This design was run with a modified .lib file in place of the original IHP SG13G2 PDK's. Gate delays, capacitances and power were changed (see the excerpt below), so these are not the results of the original IHP SG13G2. The PDK's .lef, .gds and wire RC files are unchanged.

--- src/rtl/pht_trainer.sv ---
// Gshare index generation plus an in-order FIFO of in-flight predictions.
// Retiring an entry writes the trained counter back to the PHT and repairs the GHR on a mispredict.
module pht_trainer #(
  parameter int INDEX_W = 10,
  parameter int DEPTH   = 4
) (
  input  logic               clk,
  input  logic               reset,
  input  logic               predict_valid,
  input  logic [15:0]        predict_pc,
  output logic               predict_ready,
  output logic               predict_taken,
  output logic [INDEX_W-1:0] pht_index,
  input  logic [1:0]         pht_prediction,
  input  logic               resolve_valid,
  input  logic               resolve_taken,
  output logic               update,
  output logic [INDEX_W-1:0] updated_index,
  output logic [1:0]         updated_counter,
  output logic               mispredict,
  output logic               resolve_error
);

  localparam int PTR_W = (DEPTH > 1) ? $clog2(DEPTH) : 1;
  localparam int CNT_W = PTR_W + 1;

  typedef struct packed {
    logic [INDEX_W-1:0] index;
    logic [1:0]         ctr;
    logic [INDEX_W-1:0] ghr_snap;
  } entry_t;

  entry_t             fifo [DEPTH];
  logic [PTR_W-1:0]   rd_ptr, wr_ptr;
  logic [CNT_W-1:0]   count;
  logic [INDEX_W-1:0] ghr;

  entry_t     head;
  logic       do_push, do_res, mis_now;
  logic [1:0] new_ctr, push_ctr;

  assign pht_index     = predict_pc[INDEX_W:1] ^ ghr;
  assign predict_taken = pht_prediction[1];
  assign predict_ready = (count != CNT_W'(DEPTH));

  always_comb begin
    head     = fifo[rd_ptr];
    do_push  = predict_valid && predict_ready;
    do_res   = resolve_valid && (count != '0);
    new_ctr  = head.ctr;
    if (resolve_taken) begin
      if (head.ctr != 2'b11) new_ctr = head.ctr + 2'b01;
    end else begin
      if (head.ctr != 2'b00) new_ctr = head.ctr - 2'b01;
    end
    mis_now  = do_res && (head.ctr[1] != resolve_taken);
    // A push aliasing the retiring index must see the counter the PHT has not yet been written with.
    push_ctr = (do_res && (pht_index == head.index)) ? new_ctr : pht_prediction;
  end

  always_ff @(posedge clk or posedge reset) begin
    if (reset) begin
      ghr             <= '0;
      rd_ptr          <= '0;
      wr_ptr          <= '0;
      count           <= '0;
      update          <= 1'b0;
      mispredict      <= 1'b0;
      updated_index   <= '0;
      updated_counter <= 2'b00;
      resolve_error   <= 1'b0;
      // NOTE: the entry storage is reset too, because forwarding rewrites entries in place every retire.
      for (int i = 0; i < DEPTH; i++) fifo[i] <= '0;
    end else begin
      update     <= do_res;
      mispredict <= mis_now;
      if (do_res) begin
        updated_index   <= head.index;
        updated_counter <= new_ctr;
      end
      if (resolve_valid && (count == '0)) resolve_error <= 1'b1;

      if (mis_now) begin
        // Recovery wins over any speculative shift and drops a same-cycle push.
        ghr    <= {head.ghr_snap[INDEX_W-2:0], resolve_taken};
        rd_ptr <= '0;
        wr_ptr <= '0;
        count  <= '0;
      end else begin
        if (do_res) begin
          for (int i = 0; i < DEPTH; i++)
            if (fifo[i].index == head.index) fifo[i].ctr <= new_ctr;
          rd_ptr <= rd_ptr + PTR_W'(1);
        end
        if (do_push) begin
          fifo[wr_ptr] <= '{index: pht_index, ctr: push_ctr, ghr_snap: ghr};
          ghr          <= {ghr[INDEX_W-2:0], push_ctr[1]};
          wr_ptr       <= wr_ptr + PTR_W'(1);
        end
        count <= count + CNT_W'(do_push) - CNT_W'(do_res);
      end
    end
  end

endmodule

--- config.mk ---
export PLATFORM = ihp-sg13g2
export DESIGN_NAME = pht_trainer
export DESIGN_NICKNAME = d
export VERILOG_FILES = /design/src/rtl/pht_trainer.sv
export SDC_FILE = /design/constraint.sdc
export NUM_CORES = 1
export LEC_CHECK = 0
export BUFFER_PORTS_ARGS = -buffer_cell sg13g2_buf_2
export CAP_MARGIN = 20
export CORE_MARGIN = 35
export CORE_UTILIZATION = 55
export CTS_CLUSTER_DIAMETER = 150
export DETAILED_ROUTE_END_ITERATION = 10
export LIB_FILES = /design/modified/sg13g2_stdcell_typ_1p20V_25C.lib
export MAX_ROUTING_LAYER = Metal4
export PLACE_DENSITY = 0.75
export SLEW_MARGIN = 10
export SYNTH_ARGS = -nofsm -noshare
export SYNTH_HDL_FRONTEND = slang
export SYNTH_SLANG_ARGS = --single-unit
--- constraint.sdc ---
create_clock -name clk -period 12.8 [get_ports clk]
set_input_delay 2.56 -clock clk [delete_from_list [all_inputs] [get_ports clk]]
set_output_delay 2.56 -clock clk [all_outputs]
set_load 0.01 [all_outputs]
--- ihp-sg13g2_excerpts/config.mk ---
# Excerpt of ihp-sg13g2/config.mk
# The design's config.mk overrides what is set with ?=.
export DONT_USE_CELLS += \
sg13g2_lgcp_1 \
sg13g2_sighold \
sg13g2_slgcp_1 \
sg13g2_dfrbp_2
export CORE_MARGIN ?= 17.5
export PLACE_DENSITY ?= 0.65
export MIN_ROUTING_LAYER    ?= Metal2
export MAX_ROUTING_LAYER    ?= Metal5
--- ihp-sg13g2_excerpts/tech.lef ---
# Excerpt of ihp-sg13g2/lef/sg13g2_tech.lef
LAYER Metal1
  TYPE ROUTING ;
  DIRECTION HORIZONTAL ;
  PITCH 0.42 ;
  WIDTH 0.16 ;
END Metal1
LAYER Metal2
  TYPE ROUTING ;
  DIRECTION VERTICAL ;
  PITCH 0.48 ;
  WIDTH 0.20 ;
END Metal2
LAYER Metal3
  TYPE ROUTING ;
  DIRECTION HORIZONTAL ;
  PITCH 0.42 ;
  WIDTH 0.20 ;
END Metal3
LAYER Metal4
  TYPE ROUTING ;
  DIRECTION VERTICAL ;
  PITCH 0.48 ;
  WIDTH 0.20 ;
END Metal4
LAYER Metal5
  TYPE ROUTING ;
  DIRECTION HORIZONTAL ;
  PITCH 0.42 ;
  WIDTH 0.20 ;
END Metal5
# Excerpt of ihp-sg13g2/lef/sg13g2_stdcell.lef
SITE CoreSite
  CLASS CORE ;
  SIZE 0.48 BY 3.78 ;
END CoreSite
--- ihp-sg13g2_excerpts/setRC.tcl ---
# Excerpt of ihp-sg13g2/setRC.tcl
# kohm/um and pF/um, for estimates until the routed wires are extracted.
set_layer_rc -layer Metal2 -resistance 2.53519E-03 -capacitance 1.69121E-04
set_layer_rc -layer Metal3 -resistance 1.54329E-03 -capacitance 1.82832E-04
set_layer_rc -layer Metal4 -resistance 6.31424E-04 -capacitance 1.66454E-04
set_layer_rc -layer Metal5 -resistance 6.84051E-04 -capacitance 8.57431E-05
set_wire_rc -signal -resistance 2.07259E-03 -capacitance 1.73072E-04
set_wire_rc -clock -resistance 2.48603E-03 -capacitance 1.44812E-04
--- ihp-sg13g2_excerpts/modified/cells.lib ---
/* modified .lib: these are not the original PDK's values */
/* An excerpt, not the whole library; the values are the modified ones that the flow read. Cells:
   for some kinds of gate, the type with the most instances after synthesis of run 1. It also covers
   part of the worst setup path after synthesis of run 1. Some of that path's arcs have their delay
   table, with only the index points near the path's slews and loads. Further tables are examples,
   with their first few index points only. Everything else is left out. */
/* /design/modified/sg13g2_stdcell_typ_1p20V_25C.lib (modified) */
library (sg13g2_stdcell_typ_1p20V_25C) {
  delay_model : table_lookup;
  capacitive_load_unit (1,pf);
  leakage_power_unit : "1pW";
  time_unit : "1ns";
  voltage_unit : "1V";
  nom_voltage : 1.2;
  power_lut_template (POWER_7x7ds1) {
    variable_1 : input_transition_time;
    variable_2 : total_output_net_capacitance;
  }
  lu_table_template (TIMING_DELAY_7x7ds1) {
    variable_1 : input_net_transition;
    variable_2 : total_output_net_capacitance;
  }
  power_lut_template (passive_POWER_7x1ds1) {
    variable_1 : input_transition_time;
  }
  cell (sg13g2_a21oi_1) {
    area : 9.072;
    cell_leakage_power : 178.584;
    pin (Y) {
      direction : "output";
      function : "!((A1*A2)+B1)";
      max_capacitance : 0.3;
      timing () {
        related_pin : "A1";
        timing_sense : negative_unate;
        timing_type : combinational;
        cell_rise (TIMING_DELAY_7x7ds1) {
          index_1 ("0.0186, 0.0966");
          index_2 ("0.001, 0.0234");
          values ( \
            "0.0713035, 0.271629", \
            "0.110425, 0.320966" \
          );
        }
      }
    }
    pin (A1) {
      direction : "input";
      capacitance : 0.00331531;
    }
    pin (A2) {
      direction : "input";
      capacitance : 0.00335444;
    }
    pin (B1) {
      direction : "input";
      capacitance : 0.00316612;
    }
  }
  cell (sg13g2_and3_1) {
    area : 12.7008;
    cell_leakage_power : 219.993;
    pin (X) {
      direction : "output";
      function : "(A*B*C)";
      max_capacitance : 0.3;
      timing () {
        related_pin : "A";
        timing_sense : positive_unate;
        timing_type : combinational;
        cell_rise (TIMING_DELAY_7x7ds1) {
          index_1 ("0.0186, 0.0966");
          index_2 ("0.001, 0.0234");
          values ( \
            "0.178902, 0.329361", \
            "0.242183, 0.393658" \
          );
        }
      }
    }
    pin (A) {
      direction : "input";
      capacitance : 0.00372751;
    }
    pin (B) {
      direction : "input";
      capacitance : 0.00369618;
    }
    pin (C) {
      direction : "input";
      capacitance : 0.00370805;
    }
  }
  cell (sg13g2_buf_1) {
    area : 7.2576;
    cell_leakage_power : 169.888;
    pin (X) {
      direction : "output";
      function : "A";
      max_capacitance : 0.3;
      timing () {
        related_pin : "A";
        timing_sense : positive_unate;
        timing_type : combinational;
        cell_rise (TIMING_DELAY_7x7ds1) {
          index_1 ("0.0186, 0.0966, 0.174");
          index_2 ("0.001, 0.0234, 0.039");
          values ( \
            "0.0636172, 0.147603, 0.20338", \
            "0.106207, 0.191012, 0.24688", \
            "0.132849, 0.218597, 0.274359" \
          );
        }
      }
    }
    pin (A) {
      direction : "input";
      capacitance : 0.0027387;
    }
  }
  cell (sg13g2_dfrbpq_1) {
    area : 48.9888;
    cell_leakage_power : 627.935;
    pin (Q) {
      direction : "output";
      function : "IQ";
      max_capacitance : 0.3;
      timing () {
        related_pin : "CLK";
        timing_sense : non_unate;
        timing_type : rising_edge;
        cell_rise (TIMING_DELAY_7x7ds1) {
          index_1 ("0.0186, 0.0966");
          index_2 ("0.001, 0.0234, 0.039");
          values ( \
            "0.292303, 0.41431, 0.495311", \
            "0.362561, 0.485643, 0.566861" \
          );
        }
      }
    }
    pin (CLK) {
      direction : "input";
      capacitance : 0.00329592;
      internal_power () {
        rise_power (passive_POWER_7x1ds1) {
          index_1 ("0.0186, 0.0966, 0.174");
          values ( \
            "0.0100526, 0.00970106, 0.00972508" \
          );
        }
      }
    }
    pin (D) {
      direction : "input";
      capacitance : 0.00168935;
    }
    pin (RESET_B) {
      direction : "input";
      capacitance : 0.00605313;
    }
    ff (IQ,IQN) {
      clear : "RESET_B'";
      clocked_on : "CLK";
      next_state : "D";
    }
  }
  cell (sg13g2_inv_1) {
    area : 5.4432;
    cell_leakage_power : 68.6735;
    pin (Y) {
      direction : "output";
      function : "!(A)";
      max_capacitance : 0.3;
      timing () {
        related_pin : "A";
        timing_sense : negative_unate;
        timing_type : combinational;
        cell_fall (TIMING_DELAY_7x7ds1) {
          index_1 ("0.3294, 0.6408");
          index_2 ("0.001, 0.0234, 0.039");
          values ( \
            "0.0735633, 0.233266, 0.298952", \
            "0.0949512, 0.319806, 0.408807" \
          );
        }
      }
    }
    pin (A) {
      direction : "input";
      capacitance : 0.00341227;
    }
  }
  cell (sg13g2_mux2_1) {
    area : 18.144;
    cell_leakage_power : 406.459;
    pin (X) {
      direction : "output";
      function : "(!S*A0)+(S*A1)";
      max_capacitance : 0.3;
      timing () {
        related_pin : "A0";
        timing_sense : positive_unate;
        timing_type : combinational;
        cell_rise (TIMING_DELAY_7x7ds1) {
          index_1 ("0.0186, 0.0966, 0.174");
          index_2 ("0.001, 0.0234");
          values ( \
            "0.147749, 0.279819", \
            "0.214164, 0.346856", \
            "0.259359, 0.393722" \
          );
        }
      }
      internal_power () {
        related_pin : "S";
        rise_power (POWER_7x7ds1) {
          index_1 ("0.0186, 0.0966, 0.174");
          index_2 ("0.001, 0.0234, 0.039");
          values ( \
            "0.0119813, 0.0124837, 0.01252", \
            "0.0118608, 0.0123377, 0.0124148", \
            "0.0118196, 0.012203, 0.0122844" \
          );
        }
      }
    }
    pin (A0) {
      direction : "input";
      capacitance : 0.00333666;
    }
    pin (A1) {
      direction : "input";
      capacitance : 0.00346153;
    }
    pin (S) {
      direction : "input";
      capacitance : 0.00606037;
    }
  }
  cell (sg13g2_nand2_1) {
    area : 7.2576;
    cell_leakage_power : 116.181;
    pin (Y) {
      direction : "output";
      function : "!(A*B)";
      max_capacitance : 0.3;
      timing () {
        related_pin : "A";
        timing_sense : negative_unate;
        timing_type : combinational;
        cell_rise (TIMING_DELAY_7x7ds1) {
          index_1 ("0.0186, 0.0966, 0.174");
          index_2 ("0.001, 0.0234");
          values ( \
            "0.0263529, 0.100758", \
            "0.0506985, 0.150235", \
            "0.062848, 0.189437" \
          );
        }
      }
    }
    pin (A) {
      direction : "input";
      capacitance : 0.0043289;
    }
    pin (B) {
      direction : "input";
      capacitance : 0.00446718;
    }
  }
  cell (sg13g2_nor2_1) {
    area : 7.2576;
    cell_leakage_power : 126.044;
    pin (Y) {
      direction : "output";
      function : "!(A+B)";
      max_capacitance : 0.3;
      timing () {
        related_pin : "A";
        timing_sense : negative_unate;
        timing_type : combinational;
        cell_rise (TIMING_DELAY_7x7ds1) {
          index_1 ("0.0186, 0.0966");
          index_2 ("0.001, 0.0234, 0.039");
          values ( \
            "0.0453037, 0.18675, 0.283712", \
            "0.0708594, 0.220363, 0.317651" \
          );
        }
      }
    }
    pin (A) {
      direction : "input";
      capacitance : 0.00380085;
    }
    pin (B) {
      direction : "input";
      capacitance : 0.00364882;
    }
  }
  cell (sg13g2_o21ai_1) {
    area : 9.072;
    cell_leakage_power : 176.03;
    pin (Y) {
      direction : "output";
      function : "!((A1+A2)*B1)";
      max_capacitance : 0.3;
      timing () {
        related_pin : "A1";
        timing_sense : negative_unate;
        timing_type : combinational;
        cell_rise (TIMING_DELAY_7x7ds1) {
          index_1 ("0.0186, 0.0966");
          index_2 ("0.001, 0.0234");
          values ( \
            "0.104941, 0.351094", \
            "0.149697, 0.40197" \
          );
        }
      }
    }
    pin (A1) {
      direction : "input";
      capacitance : 0.00505732;
    }
    pin (A2) {
      direction : "input";
      capacitance : 0.0050109;
    }
    pin (B1) {
      direction : "input";
      capacitance : 0.00481445;
    }
  }
  cell (sg13g2_xnor2_1) {
    area : 14.5152;
    cell_leakage_power : 185.029;
    pin (Y) {
      direction : "output";
      function : "!(A^B)";
      max_capacitance : 0.3;
      timing () {
        related_pin : "A";
        timing_sense : non_unate;
        timing_type : combinational;
        cell_rise (TIMING_DELAY_7x7ds1) {
          index_1 ("0.0186, 0.0966");
          index_2 ("0.0234, 0.039");
          values ( \
            "0.320634, 0.475317", \
            "0.375963, 0.531272" \
          );
        }
      }
      internal_power () {
        related_pin : "B";
        rise_power (POWER_7x7ds1) {
          index_1 ("0.0186, 0.0966, 0.174");
          index_2 ("0.001, 0.0234, 0.039");
          values ( \
            "0.00771602, 0.00768395, 0.0075089", \
            "0.00738895, 0.00754187, 0.00750471", \
            "0.00739436, 0.00755539, 0.00750205" \
          );
        }
      }
    }
    pin (A) {
      direction : "input";
      capacitance : 0.00674615;
    }
    pin (B) {
      direction : "input";
      capacitance : 0.00610597;
    }
  }
}
(results with the modified .lib)
# Word level (Yosys, flattened, before mapping)
# Index checks and enable logic that the tools add are counted.
# op_classes
addsub	6
multipliers	0
div	0
magnitude_cmp	3
n_eq_ne	8
shifts	0
mux	30
n_bitwise	4
reduce_logical	12
# ops
operator	count
88-bit bitwise mux	1
78-bit 2-to-1 mux	1
22-bit 2-to-1 mux	3
10-bit == test	5
22-bit binary-select mux with 2-bit select	1
22-bit demux with 2-bit select	1
2-bit 2-to-1 mux	20
10-bit 2-to-1 mux	2
10-bit XOR	1
2-bit by 1-bit adder with 2-bit output (second input constant)	3
3-bit greater-or-equal comparator (second input constant)	2
1-bit logical AND	6
2-bit NOT with 3-bit output	2
2-bit nonzero test	3
3-bit by 1-bit adder with 3-bit output	1
3-bit logical NOT	1
3-bit by 1-bit less-than comparator with 1-bit output (second input constant)	1
3-bit 2-to-1 mux	1
3-bit != test (second input constant)	1
3-bit nonzero test	1
3-bit by 1-bit subtractor with 3-bit output	1
2-bit != test (second input constant)	1
2-bit AND reduction	1
2-bit by 1-bit subtractor with 2-bit output (second input constant)	1
other kinds (2)	2
# word_totals
ff_bits	120
latchBits	0
ramBits	0
romBits	0
inputBits	23
output_inout_bits	27
elab_cells	84
memories	0

# Logic depth before layout (Yosys ltp)
# Gate-level depths: netlist of run 1.
# depth
ltp_word	12
ltp_mapped	10
depth_no_buf	8

# Worst setup path before layout of run 1
# OpenSTA, ideal clock, no wires.
# synth_path
path_type	input -> output
startpoint	input port predict_pc[10]
endpoint	output port pht_index[9]
arrival_time_ps	3031
t_required_ps	10240
path_slack_ps	7209
path_stages	2
cell_sequence	xnor2_1 -> inv_1
# synth_between
elab_chain_len	1
# synth_lines
item	line	rtl
from (decl)	10	input logic [15:0] predict_pc,
10-bit XOR	42	assign pht_index = predict_pc[INDEX_W:1] ^ ghr;
to (decl)	13	output logic [INDEX_W-1:0] pht_index,
# Every way passes these cells.

# Worst setup path after layout of run 1
# Ends and elaborated chain as after synthesis.

# The excerpt's cells in the synthesized netlist of run 1
# synth_cells_by_type
lib_cell	count	total_area_um2
dfrbpq_1	116	5682.7
xnor2_1	66	958.0
mux2_1	52	943.5
a21oi_1	48	435.5
nor2_1	44	319.3
o21ai_1	40	362.9
inv_1	30	163.3
nand2_1	29	210.5
buf_1	26	188.7
and3_1	2	25.4
other types (22)	119	1933.8
all cells	572	11223.6

# Cell delays on the worst setup path before layout of run 1
# OpenSTA, ideal clock, no wires.
# synth_launch
path_type	input -> output
input_arrival_ns	2.5600
# synth_arcs
lib_cell	pins	edges	input_slew_ns	fanout	output_load_pF	arc_delay_ns	out_arrival_ns
xnor2_1	A -> Y	fall -> rise	0.0000	6	0.0249	0.3220	2.8820
inv_1	A -> Y	rise -> fall	0.4007	1	0.0100	0.1486	3.0306
# synth_capture
arrival_time_ns	3.0306
t_required_ns	10.2400
path_slack_ns	7.2094

(results with the modified .lib)
==> metrics, run 1 <==
inserted tap cell count 0; final weighted congestion in routability-driven placement ~0.64; part of the power in the clock network 0.327; CP max FO 6; Total Die Area 0.0453 mm2; setup repair after global routing missed its margin false; post-synthesis cell type count 32; buffer levels on the longest clock path 3; sink of the worst hold path updated_counter[0]; Net Count, Synth 595; Syn. warnings 1; internal power consumption 0.00151 W; most common cell type on the critical path sg13g2_buf_2; Layout Cell Area excl Fill about 0.013 mm2; global-route track usage on Metal2 0.156; fraction of the core area covered by cells at the end of the flow 0.659; Filler Cell Count 922; share of cells above drive strength 1 0.144; share of the cycle needed by the critical path after routing 0.478; part of the total power dissipated in combinational logic 0.315; detailed-route via count 4566; global routing usage summed across all routing layers 0.0872; post-synthesis instance area around 0.011 mm2; Final Skew 0.0267 ns; Critical Path, Cell by Cell buf_2, xnor2_1, inv_1, buf_2; dominant delay contributor by cell family on the critical path XOR/XNOR gates; start point of the worst hold path updated_counter[0]; Total Nets Final 701; maximum ir drop on the vdd rail between 10 and 15 mV; critical path buffer and inverter count 3; maxcap violations 0; WL Metal3 9430 um; setup_tns 0 ns; Gates resized, CTS repair 0; maximum level of the CTS H-tree 5; achievable clock frequency approximately 0.16 GHz; CP startpoint kind input port; pin count of the biggest net entering global routing 17; proportion of synthesized chip area in sequential cells 0.506; Metal3 global-route usage 0.102; area overhead of the layout relative to synthesis 17.1%; antenna violations before repair 0; global-route wire length before repair 33500 um; postcts setup bufs 0; synthesized netlist cell count between 500 and 600; Detail Route Antenna Nets 0; Remaining Overflow, GRT 0; Clock Pin Slew Worst Setup and Hold Paths approximately 0.03 ns; switching pwr between 0.0006 and 0.0007 W; amount of wire on Metal4 after detailed routing 550 um; length in cells of the worst reg-to-reg path 10; Worst EP required 10.24 ns; Global Route Metal4 Usage 0.000574; std cell rows 37; most utilized layer in the global route result Metal2; max-fanout violation count 1; register-to-register setup slack 8.08 ns; ys flop type sg13g2_dfrbpq_1; Worst Hold Class flop to flop; storage element area 0.00568 mm2; routed length on Metal2 11300 um; top-level I/O count 50; Reg-to-Reg End fifo[32]; floorplan die height 213 um; count of hold buffers inserted by post-cts repair 0; switching fraction of total power 0.288; clock insertion delay at the later pin of the skew report 0.54 ns; area of the placeable core roughly 0.020 mm2; count of input and output buffers 43; first-pass iteration count of the detailed router 4; DRT iter0 DRCs between 150 and 200; number of slew-limit violations in the final report 0; leading cell types in the layout, fill and taps excluded sg13g2_dfrbpq_1, sg13g2_xnor2_1, sg13g2_mux2_1, sg13g2_buf_1, sg13g2_a21oi_1; most area-consuming cells after synthesis sg13g2_dfrbpq_1, sg13g2_xnor2_1, sg13g2_mux2_1; clock tree from TritonCTS done; count of cells along the worst hold path 2; FF+latch count, synth 116; pwr/cell area 161 mW/mm2; type of the worst setup path input port to primary output; fraction of post-synthesis cell area in the top cell type by area 0.506; startpoint of the lowest-slack register-to-register path rd_ptr[1]; element type at the critical path end primary output; root buffer selected by CTS sg13g2_buf_8; Worst slew margin 0.716; register share of total power 0.359; highest cell delay on the worst timing path 0.57 ns; Period minus WS final slightly above 6 ns; Yosys top cell by area sg13g2_dfrbpq_1; initial core utilization 0.563; final antenna diode count 0; worst slew pin tran 0.711 ns; clock tree sinks 116; via count of the first global-routing pass 4812; overall power consumption 0.00212 W; total leakage power 737 nW; final HPWL from detailed placement 15400 um; total placed instance area 0.0116 mm2; outcome complete, but fails checks; Total Wirelength 21300 um; Die Wd 213 um; number of setup violations in the final report 0; detailed-route vias per instance around 6.6; Slowest-stage cell, CP sg13g2_xnor2_1; leading cell type in the layout, fill and taps excluded sg13g2_dfrbpq_1; multi-input gate area in the final layout between 0.004 and 0.005 mm2; detail-routed net length per standard cell approximately 31 um; number of failing hold endpoints at the final stage 0; violations in the final reports fanout limit; arrival time worst endpoint 3.56 ns; TritonCTS buffer count 49; DRC Markers 0; Mapped Avg Cell Area 19.6 um2
==> power by group through the flow <==
| stage | registers, W | clock network (W) | logic, W |
|---|---|---|---|
| floorplan | 0.000731 | 0 | 0.000552 |
| global placement | 0.000757 | 0 | 0.000652 |
| detailed placement | 0.000763 | 0 | 0.000662 |
| CTS | 0.000761 | 0.000696 | 0.000671 |
| global route | 0.000776 | 0.000715 | 0.000723 |
| finish | 0.000761 | 0.000694 | 0.000668 |
==> cell type report <==
class                      count  area share
clock inverter                12     0.00497
inverter                      31      0.0130
timing repair buffer          95      0.0584
multi-input combinational    385       0.377
sequential                   116       0.432
clock buffer                  49       0.114
==> worst reg2reg max path, stage delays in order, from the launching register on <==
cell,delay [ns]
sg13g2_dfrbpq_1,0.37
sg13g2_buf_1,0.45
sg13g2_buf_1,0.50
sg13g2_buf_1,0.54
sg13g2_mux4_1,0.90
sg13g2_xnor2_1,0.32
sg13g2_nor4_2,0.21
sg13g2_nand3_1,0.29
sg13g2_mux2_2,0.48
sg13g2_o21ai_1,0.21
sg13g2_a22oi_1,0.15
==> metal layers <==
| metal | vias up | share of wire |
|---|---|---|
| Metal1 | 2309 | - |
| Metal2 | 2166 | 0.53 |
| Metal3 | 91 | 0.44 |
| Metal4 | 0 | 0.026 |
| Metal5 | - | 0 |
==> cell usage after synthesis (all sizes together) (12+ instances only) <==
cell type  count
dfrbpq       116
xnor2         66
mux2          53
a21oi         49
nor2          44
buf           40
o21ai         40
inv           31
nand2         29
mux4          21
nor2b         14
nand3         13
nor3          12
==> registers in the layout, summed over array words and instances, names as in the netlist <==
name and cells:
ghr 10, rd_ptr 2, updated_index 10, updated_counter 2
mispredict 1, fifo 84, wr_ptr 2, update 1
count 3, resolve_error 1
==> cells by family (layout without fill, tap and decap cells) <==
| kind of cell | after synthesis | after routing | share of synthesized area |
|---|---|---|---|
| flip-flops | 116 | 116 | 0.506 |
| buffers and inverters | 71 | 187 | 0.0521 |
| AO/OA/AOI/OAI | 101 | 101 | 0.0850 |
| AND/OR/NAND/NOR | 137 | 137 | 0.105 |
| XOR/XNOR | 73 | 73 | 0.0944 |
| multiplexers | 74 | 74 | 0.157 |
==> metrics by stage <==
stage	instances	hold WS, ns	worst slack [ns]
2_1_floorplan	572	0.513	6.75
3_3_place_gp	627	0.521	6.66
3_5_place_dp	627	0.521	6.66
4_1_cts	688	0.541	6.67
5_1_grt	688	0.584	6.58
6_report	688	0.540	6.68
==> how the worst max path moves through the flow <==
| stage | startpoint | to | slack (ns) | cells after the start |
|---|---|---|---|---|
| final | predict_pc[10] | pht_index[9] | 6.68 | 4 |
| after global routing | predict_pc[10] | pht_index[9] | 6.58 | 4 |
| after CTS | predict_pc[10] | pht_index[9] | 6.67 | 4 |
| after detailed placement | predict_pc[10] | pht_index[9] | 6.66 | 4 |
| after global placement | predict_pc[10] | pht_index[9] | 6.66 | 4 |
| after floorplan | reset | count[0] | 6.75 | 1 |
(Power assumes the default switching activity.)
==> run 2, diff against run 1 <==
==> constraint.sdc (replaced) <==
create_clock -name clk -period 5.93 [get_ports clk]
set_input_delay 1.186 -clock clk [delete_from_list [all_inputs] [get_ports clk]]
set_output_delay 1.186 -clock clk [all_outputs]
set_load 0.01 [all_outputs]
(results with the modified .lib)
==> run 2 against run 1 <==
  * The run still ends with fanout limit unresolved
  * Largest cell class unchanged
  * Clock power up 120%
  * Utilization up 0.073 points
  * Via count up 0.15%
==> metrics, run 2 (synthesis gave the netlist of run 1 again) <==
maximum level of the CTS H-tree 5 (unchanged); via count of the first global-routing pass 4727 (-1.8%); Detail Route Antenna Nets 0 (unchanged); maxcap violations 0 (unchanged); leading cell types in the layout, fill and taps excluded sg13g2_dfrbpq_1, sg13g2_xnor2_1, sg13g2_buf_1; number of setup violations in the final report 0 (unchanged); final standard cell count with taps included and fillers excluded 690 (+0.29%); pwr/cell area 349 mW/mm2 (+120%); count of hold buffers inserted by post-cts repair 0 (unchanged); Total Wirelength 21700 um (+2.0%); Total Nets Final 703 (+0.29%); initial core utilization 0.563 (unchanged); count of input and output buffers 43 (unchanged); TritonCTS buffer count 49 (unchanged); part of the total power dissipated in combinational logic 0.314 (about the same); number of placed cells counting well taps 629 (+0.32%); flip-flop count of the largest register after layout 84 (unchanged); switching pwr 0.00133 W (+120%); worst slew pin tran 0.756 ns (+0.0450 ns); outcome complete, but fails checks; switching fraction of total power 0.290 (+0.00156); maximum ir drop on the vdd rail 3.42 mV (-66%); type of the worst setup path flop to flop; Die Wd 213 um (unchanged); Remaining Overflow, GRT 0 (unchanged); postcts setup bufs 0 (unchanged); detailed-route via count 4573 (+0.15%); Gates resized, CTS repair 0 (unchanged); Layout Cell Area excl Fill 0.0132 mm2 (+0.11%); setup repair after global routing missed its margin false; register share of total power 0.360 (about the same); Worst EP required 6.18 ns (-4.06 ns); CP startpoint kind flop; Worst slew margin 0.699 (-0.0179); achievable clock frequency 0.242 GHz; CP max FO 8 (+2); internal power consumption 0.00326 W (+120%); max-fanout violation count 1 (unchanged); area of the placeable core 0.0199 mm2 (unchanged); amount of wire on Metal4 after detailed routing 593 um (+7.8%); routed length on Metal2 11800 um (+4.4%); std cell rows 37 (unchanged); first-pass iteration count of the detailed router 4 (unchanged); floorplan die height 213 um (unchanged); total placed instance area 0.0116 mm2 (+0.13%); total leakage power 734 nW (-0.40%); number of slew-limit violations in the final report 0 (unchanged); Clock Pin Slew Worst Setup and Hold Paths 0.03 ns (about the same); share of the cycle needed by the critical path after routing 0.698; inserted tap cell count 0 (unchanged); detail-routed net length per standard cell 31.5 um (+1.7%); Top reg by flops fifo; top-level I/O count 50 (unchanged); global-route wire length before repair 33800 um (+1.1%); global routing usage summed across all routing layers 0.0888 (+0.00161); Final Skew 0.0173 ns (-0.00945 ns); Worst Hold Class flop to flop; violations in the final reports fanout limit; Period minus WS final 4.14 ns; antenna violations before repair 0 (unchanged); element type at the critical path end flop; clock tree from TritonCTS done; Total Die Area 0.0453 mm2 (unchanged); clock insertion delay at the later pin of the skew report 0.53 ns (about the same); share of cells above drive strength 1 0.143 (-0.000417); final weighted congestion in routability-driven placement 0.597 (-6.4%); largest registers in the final layout fifo x84, ghr x10, updated_index x10; clock tree sinks 116 (unchanged); DRC Markers 0 (unchanged); part of the power in the clock network 0.326 (about the same); number of failing hold endpoints at the final stage 0 (unchanged); pin count of the biggest net entering global routing 17 (unchanged); buffer levels on the longest clock path 3 (unchanged); root buffer selected by CTS sg13g2_buf_8; arrival time worst endpoint 4.39 ns (+0.83 ns); final HPWL from detailed placement 15700 um (+2.3%); WL Metal3 9320 um (-1.2%); detailed-route vias per instance 6.63 (-0.14%); leading cell type in the layout, fill and taps excluded sg13g2_dfrbpq_1; DRT iter0 DRCs 271 (+46%); final antenna diode count 0 (unchanged); area overhead of the layout relative to synthesis 17.3%; setup_tns 0 ns (unchanged)
==> run 2: cell count changes in the layout (fill, tap and decap cells not counted), sizes merged <==
cell,previous run,this run
buf,144,146
==> run 2: stage by stage <==
stage | setup slack (ns) | total power, W | util | hold WS [ns]
final | 1.79 | 0.00459 | 0.660 | 0.532
after CTS | 1.87 | 0.00460 | 0.660 | 0.541
after global routing | 1.68 | 0.00479 | 0.660 | 0.572
after floorplan | 1.25 | 0.00277 | - | 0.513
after detailed placement | 1.86 | 0.00309 | 0.581 | 0.524
after global placement | 1.84 | 0.00304 | 0.581 | 0.519
==> run 2: worst max-delay path: stages, from the launching register on <==
cell and delay [ns]:
sg13g2_dfrbpq_1 0.52, sg13g2_buf_1 0.31, sg13g2_buf_1 0.43, sg13g2_mux4_1 0.84
sg13g2_xnor2_1 0.32, sg13g2_nor4_2 0.29, sg13g2_nand3_1 0.29, sg13g2_mux2_2 0.47
sg13g2_o21ai_1 0.23, sg13g2_a22oi_1 0.16
==> run 2: power by group through the flow <==
stage	Clock (W)	Combinational, W	Sequential [W]
after global placement	0	0.00140	0.00164
after global routing	0.00154	0.00156	0.00169
after detailed placement	0	0.00142	0.00166
final	0.00150	0.00144	0.00165
after floorplan	0	0.00119	0.00158
after CTS	0.00150	0.00145	0.00166
==> run 2: routing by layer <==
| layer | share of wire | global-route usage |
|---|---|---|
| Metal2 | 0.54 | 0.161 |
| Metal3 | 0.43 | 0.101 |
| Metal4 | 0.027 | 0.000669 |
| Metal5 | 0 | - |
==> run 2: final cells by class <==
| cell class | count | area [um2] |
|---|---|---|
| clock buffer | 49 | 1500 |
| multi-input combinational | 385 | 4960 |
| sequential | 116 | 5680 |
| timing repair buffer | 97 | 782 |
| fill | 924 | 6780 |
| clock inverter | 12 | 65.3 |
| inverter | 31 | 171 |
==> run 2: worst paths after layout <==
| path | from | to | slack [ns] | depth (start not counted) |
|---|---|---|---|---|
| max | rd_ptr[0] | fifo[54] | 1.79 | 9 |
| min | resolve_error | resolve_error | 0.53 | 1 |
| max reg2reg | rd_ptr[0] | fifo[54] | 1.79 | 9 |
| min reg2reg | resolve_error | resolve_error | 0.53 | 1 |
| max in group asynchronous | reset | fifo[32] | 3.29 | 6 |
| min in group asynchronous | reset | fifo[73] | 1.23 | 2 |
==> run 3, diff against run 2 <==
--- a/config.mk
+++ b/config.mk
@@ -5,6 +5,7 @@
 export SDC_FILE = /design/constraint.sdc
 export NUM_CORES = 1
 export LEC_CHECK = 0
+export ABC_AREA = 1
 export BUFFER_PORTS_ARGS = -buffer_cell sg13g2_buf_2
 export CAP_MARGIN = 20
 export CORE_MARGIN = 35
@@ -13,7 +14,7 @@
 export DETAILED_ROUTE_END_ITERATION = 10
 export LIB_FILES = /design/modified/sg13g2_stdcell_typ_1p20V_25C.lib
 export MAX_ROUTING_LAYER = Metal4
-export PLACE_DENSITY = 0.75
+export PLACE_DENSITY = 0.74
 export SLEW_MARGIN = 10
 export SYNTH_ARGS = -nofsm -noshare
 export SYNTH_HDL_FRONTEND = slang
==> constraint.sdc (replaced) <==
create_clock -name clk -period 3.9 [get_ports clk]
set_input_delay 0.78 -clock clk [delete_from_list [all_inputs] [get_ports clk]]
set_output_delay 0.78 -clock clk [all_outputs]
set_load 0.01 [all_outputs]
(results with the modified .lib)
==> run 3 against run 2 <==
  * Synthesized area up 12%
  * Highest routed layer unchanged
  * Sequential power up 48%
  * Via count up 39%
  * Utilization down 0.85 points
  * Die area up 8.2%
  * Clock skew up 0.010 ns
  * Clock power up 51%
  * Setup slack worse by 1.0 ns
  * Clock-buffer cell count unchanged
  * The flow still finishes with violations (fanout limit)
  * First-iteration DRC count up 19%
  * Combinational power up 75%
  * Cell area up 10%
==> metrics, run 3 <==
worst hold slack 0.537 ns (+0.00469 ns); via count of the first global-routing pass 6314 (+34%); setup_tns 0 ns (unchanged); count of hold buffers inserted by post-cts repair 0 (unchanged); Gates resized, CTS repair 0 (unchanged); share of the cycle needed by the critical path after routing 0.800 (+0.102); final weighted congestion in routability-driven placement 0.626 (+5.0%); DRC Markers 0 (unchanged); Mapped Avg Cell Area 13.6 um2 (-31%); switching fraction of total power 0.350 (+0.0601); type of the worst setup path flop to flop; floorplan die height 221 um (+4.0%); final HPWL from detailed placement 20400 um (+29%); total placed instance area 0.0130 mm2 (+12%); detailed-route via count 6366 (+39%); Worst EP required 4.20 ns (-1.98 ns); ys flop type sg13g2_dfrbpq_1; number of failing hold endpoints at the final stage 0 (unchanged); clock insertion delay at the later pin of the skew report 0.55 ns (+0.02 ns); count of input and output buffers 43 (unchanged); leading cell type in the layout, fill and taps excluded sg13g2_nor2_1; Worst Hold Class flop to flop; detail-routed net length per standard cell 24.8 um (-21%); outcome complete, but fails checks; Net Count, Synth 950 (+60%); achievable clock frequency 0.321 GHz (+33%); first-pass iteration count of the detailed router 4 (unchanged); most used standard cells in the synthesized netlist sg13g2_nor2_1, sg13g2_nand2_1, sg13g2_dfrbpq_1; root buffer selected by CTS sg13g2_buf_8; pin count of the biggest net entering global routing 17 (unchanged); top-level I/O count 50 (unchanged); setup repair after global routing missed its margin false; pwr/cell area 498 mW/mm2 (+43%); postcts setup bufs 0 (unchanged); Detail Route Antenna Nets 0 (unchanged); Slowest-stage cell, CP sg13g2_dfrbpq_1; antenna violations before repair 0 (unchanged); fraction of post-synthesis cell area in the top cell type by area 0.451 (-0.0557); arrival time worst endpoint 3.42 ns (-0.97 ns); Worst slew margin 0.794 (+0.0953); internal power consumption 0.00471 W (+44%); DRT iter0 DRCs 323 (+19%); final standard cell count with taps included and fillers excluded 1069 (+55%); highest cell delay on the worst timing path 0.65 ns (-0.19 ns); maxcap violations 0 (unchanged); register share of total power 0.338 (-0.022); final antenna diode count 0 (unchanged); synthesized netlist cell count 927 (+62%); clock tree sinks 116 (unchanged); number of placed cells counting well taps 1008 (+60%); leading cell types in the layout, fill and taps excluded sg13g2_nor2_1, sg13g2_nand2_1, sg13g2_dfrbpq_1; Clock Pin Slew Worst Setup and Hold Paths 0.03 ns (about the same); max-fanout violation count 1 (unchanged); CP startpoint kind flop; maximum level of the CTS H-tree 5 (unchanged); number of setup violations in the final report 0 (unchanged); part of the total power dissipated in combinational logic 0.348 (+0.034); Critical Path, Cell by Cell buf_1, buf_1, nand2_1, nand2_1, nor2b_1, nor2_2, inv_2, nand2_1, nand2_1, nor2_1, nand2_1, nor3_2, nor3_1, nor3_1, nor2b_1; violations in the final reports fanout limit; post-synthesis cell type count 32 (unchanged); number of slew-limit violations in the final report 0 (unchanged); register-to-register setup slack 0.78 ns (-1.01 ns); clock tree from TritonCTS done; fraction of the core area covered by cells at the end of the flow 0.652 (-0.00851); element type at the critical path end flop; Syn. warnings 1 (unchanged); Period minus WS final 3.12 ns (-1.02 ns); Total Nets Final 1082 (+54%); total leakage power 802 nW (+9.2%); worst slew pin tran 0.517 ns (-0.239 ns); TritonCTS buffer count 49 (unchanged); Total Die Area 0.0490 mm2 (+8.2%); part of the power in the clock network 0.314 (-0.012); Layout Cell Area excl Fill 0.0145 mm2 (+10%); Yosys top cell by area sg13g2_dfrbpq_1; switching pwr 0.00253 W (+90%); initial core utilization 0.566 (+0.00289); flip-flop count of the largest register after layout 84 (unchanged); Die Wd 221 um (+4.0%); most area-consuming cells after synthesis sg13g2_dfrbpq_1, sg13g2_nor2_1, sg13g2_nand2_1; Final Skew 0.0276 ns (+0.0103 ns); buffer levels on the longest clock path 3 (unchanged); most frequently used cell type in the post-synthesis netlist sg13g2_nor2_1; largest registers in the final layout fifo x84, ghr x10, updated_index x10; maximum ir drop on the vdd rail 12.6 mV (+270%); area of the placeable core 0.0223 mm2 (+12%); inserted tap cell count 0 (unchanged); Top reg by flops fifo; post-synthesis instance area 0.0126 mm2 (+12%); share of cells above drive strength 1 0.131 (-0.0125); FF+latch count, synth 116 (unchanged); Remaining Overflow, GRT 0 (unchanged); CP max FO 8 (unchanged); most common cell type on the critical path sg13g2_nand2_1; global-route wire length before repair 41000 um (+21%); proportion of synthesized chip area in sequential cells 0.451 (-0.0557); Total Wirelength 26500 um (+22%); global routing usage summed across all routing layers 0.101 (+0.0118); detailed-route vias per instance 5.96 (-10%); std cell rows 39 (+5.4%); area overhead of the layout relative to synthesis 15.2%
run 3: worst paths after layout:
path | startpoint | cells after the start | to
setup / recovery | rd_ptr[0] | 15 | ghr[0]
hold / removal | fifo[76] | 2 | fifo[76]
setup reg to reg | rd_ptr[0] | 15 | ghr[0]
hold reg to reg | fifo[76] | 2 | fifo[76]
max in group asynchronous | reset | 5 | fifo[56]
min in group asynchronous | reset | 2 | fifo[8]
run 3: area by class of cell:
class | instances | area (um2)
clock buffers | 49 | 1500
fillers | 1178 | 7770
flip-flops and latches | 116 | 5680
inverters | 84 | 506
clock inverters | 12 | 65.3
repair buffers | 120 | 962
multi-input cells | 688 | 5800
run 3: cells by family (layout without fill, tap and decap cells):
group	Yosys count	in the layout	share of synthesized area
simple gates	536	536	0.339
compound gates	134	134	0.0994
buf+inv	123	265	0.0892
flops	116	116	0.451
xor+xnor	14	14	0.0161
mux	4	4	0.00575
run 3: layer usage:
metal | up-vias | part of all wire | routed length, um | global-route usage
Metal1 | 3338 | - | - | -
Metal2 | 2865 | 0.49 | 13100 | 0.176
Metal3 | 163 | 0.47 | 12400 | 0.120
Metal4 | 0 | 0.041 | 1090 | 0.000799
Metal5 | - | 0 | 0 | -
run 3: critical path: cells and delay by family, from the launching register on:
kind                   cells  cell delay [ns]
AND/OR/NAND/NOR           12             1.51
flip-flops                 1             0.65
buffers and inverters      3             0.71
run 3: power by group through the flow:
stage | clock network, W | registers, W | logic (W)
6_report | 0.00227 | 0.00245 | 0.00252
5_1_grt | 0.00237 | 0.00249 | 0.00279
4_1_cts | 0.00229 | 0.00245 | 0.00252
3_5_place_dp | 0 | 0.00246 | 0.00250
3_3_place_gp | 0 | 0.00245 | 0.00245
2_1_floorplan | 0 | 0.00238 | 0.00201
run 3: metrics by stage:
step	setup WS [ns]	total power, W
final	0.781	0.00724
after CTS	0.812	0.00725
after global placement	0.775	0.00490
after detailed placement	0.702	0.00495
after floorplan	1.13	0.00439
after global routing	0.459	0.00765
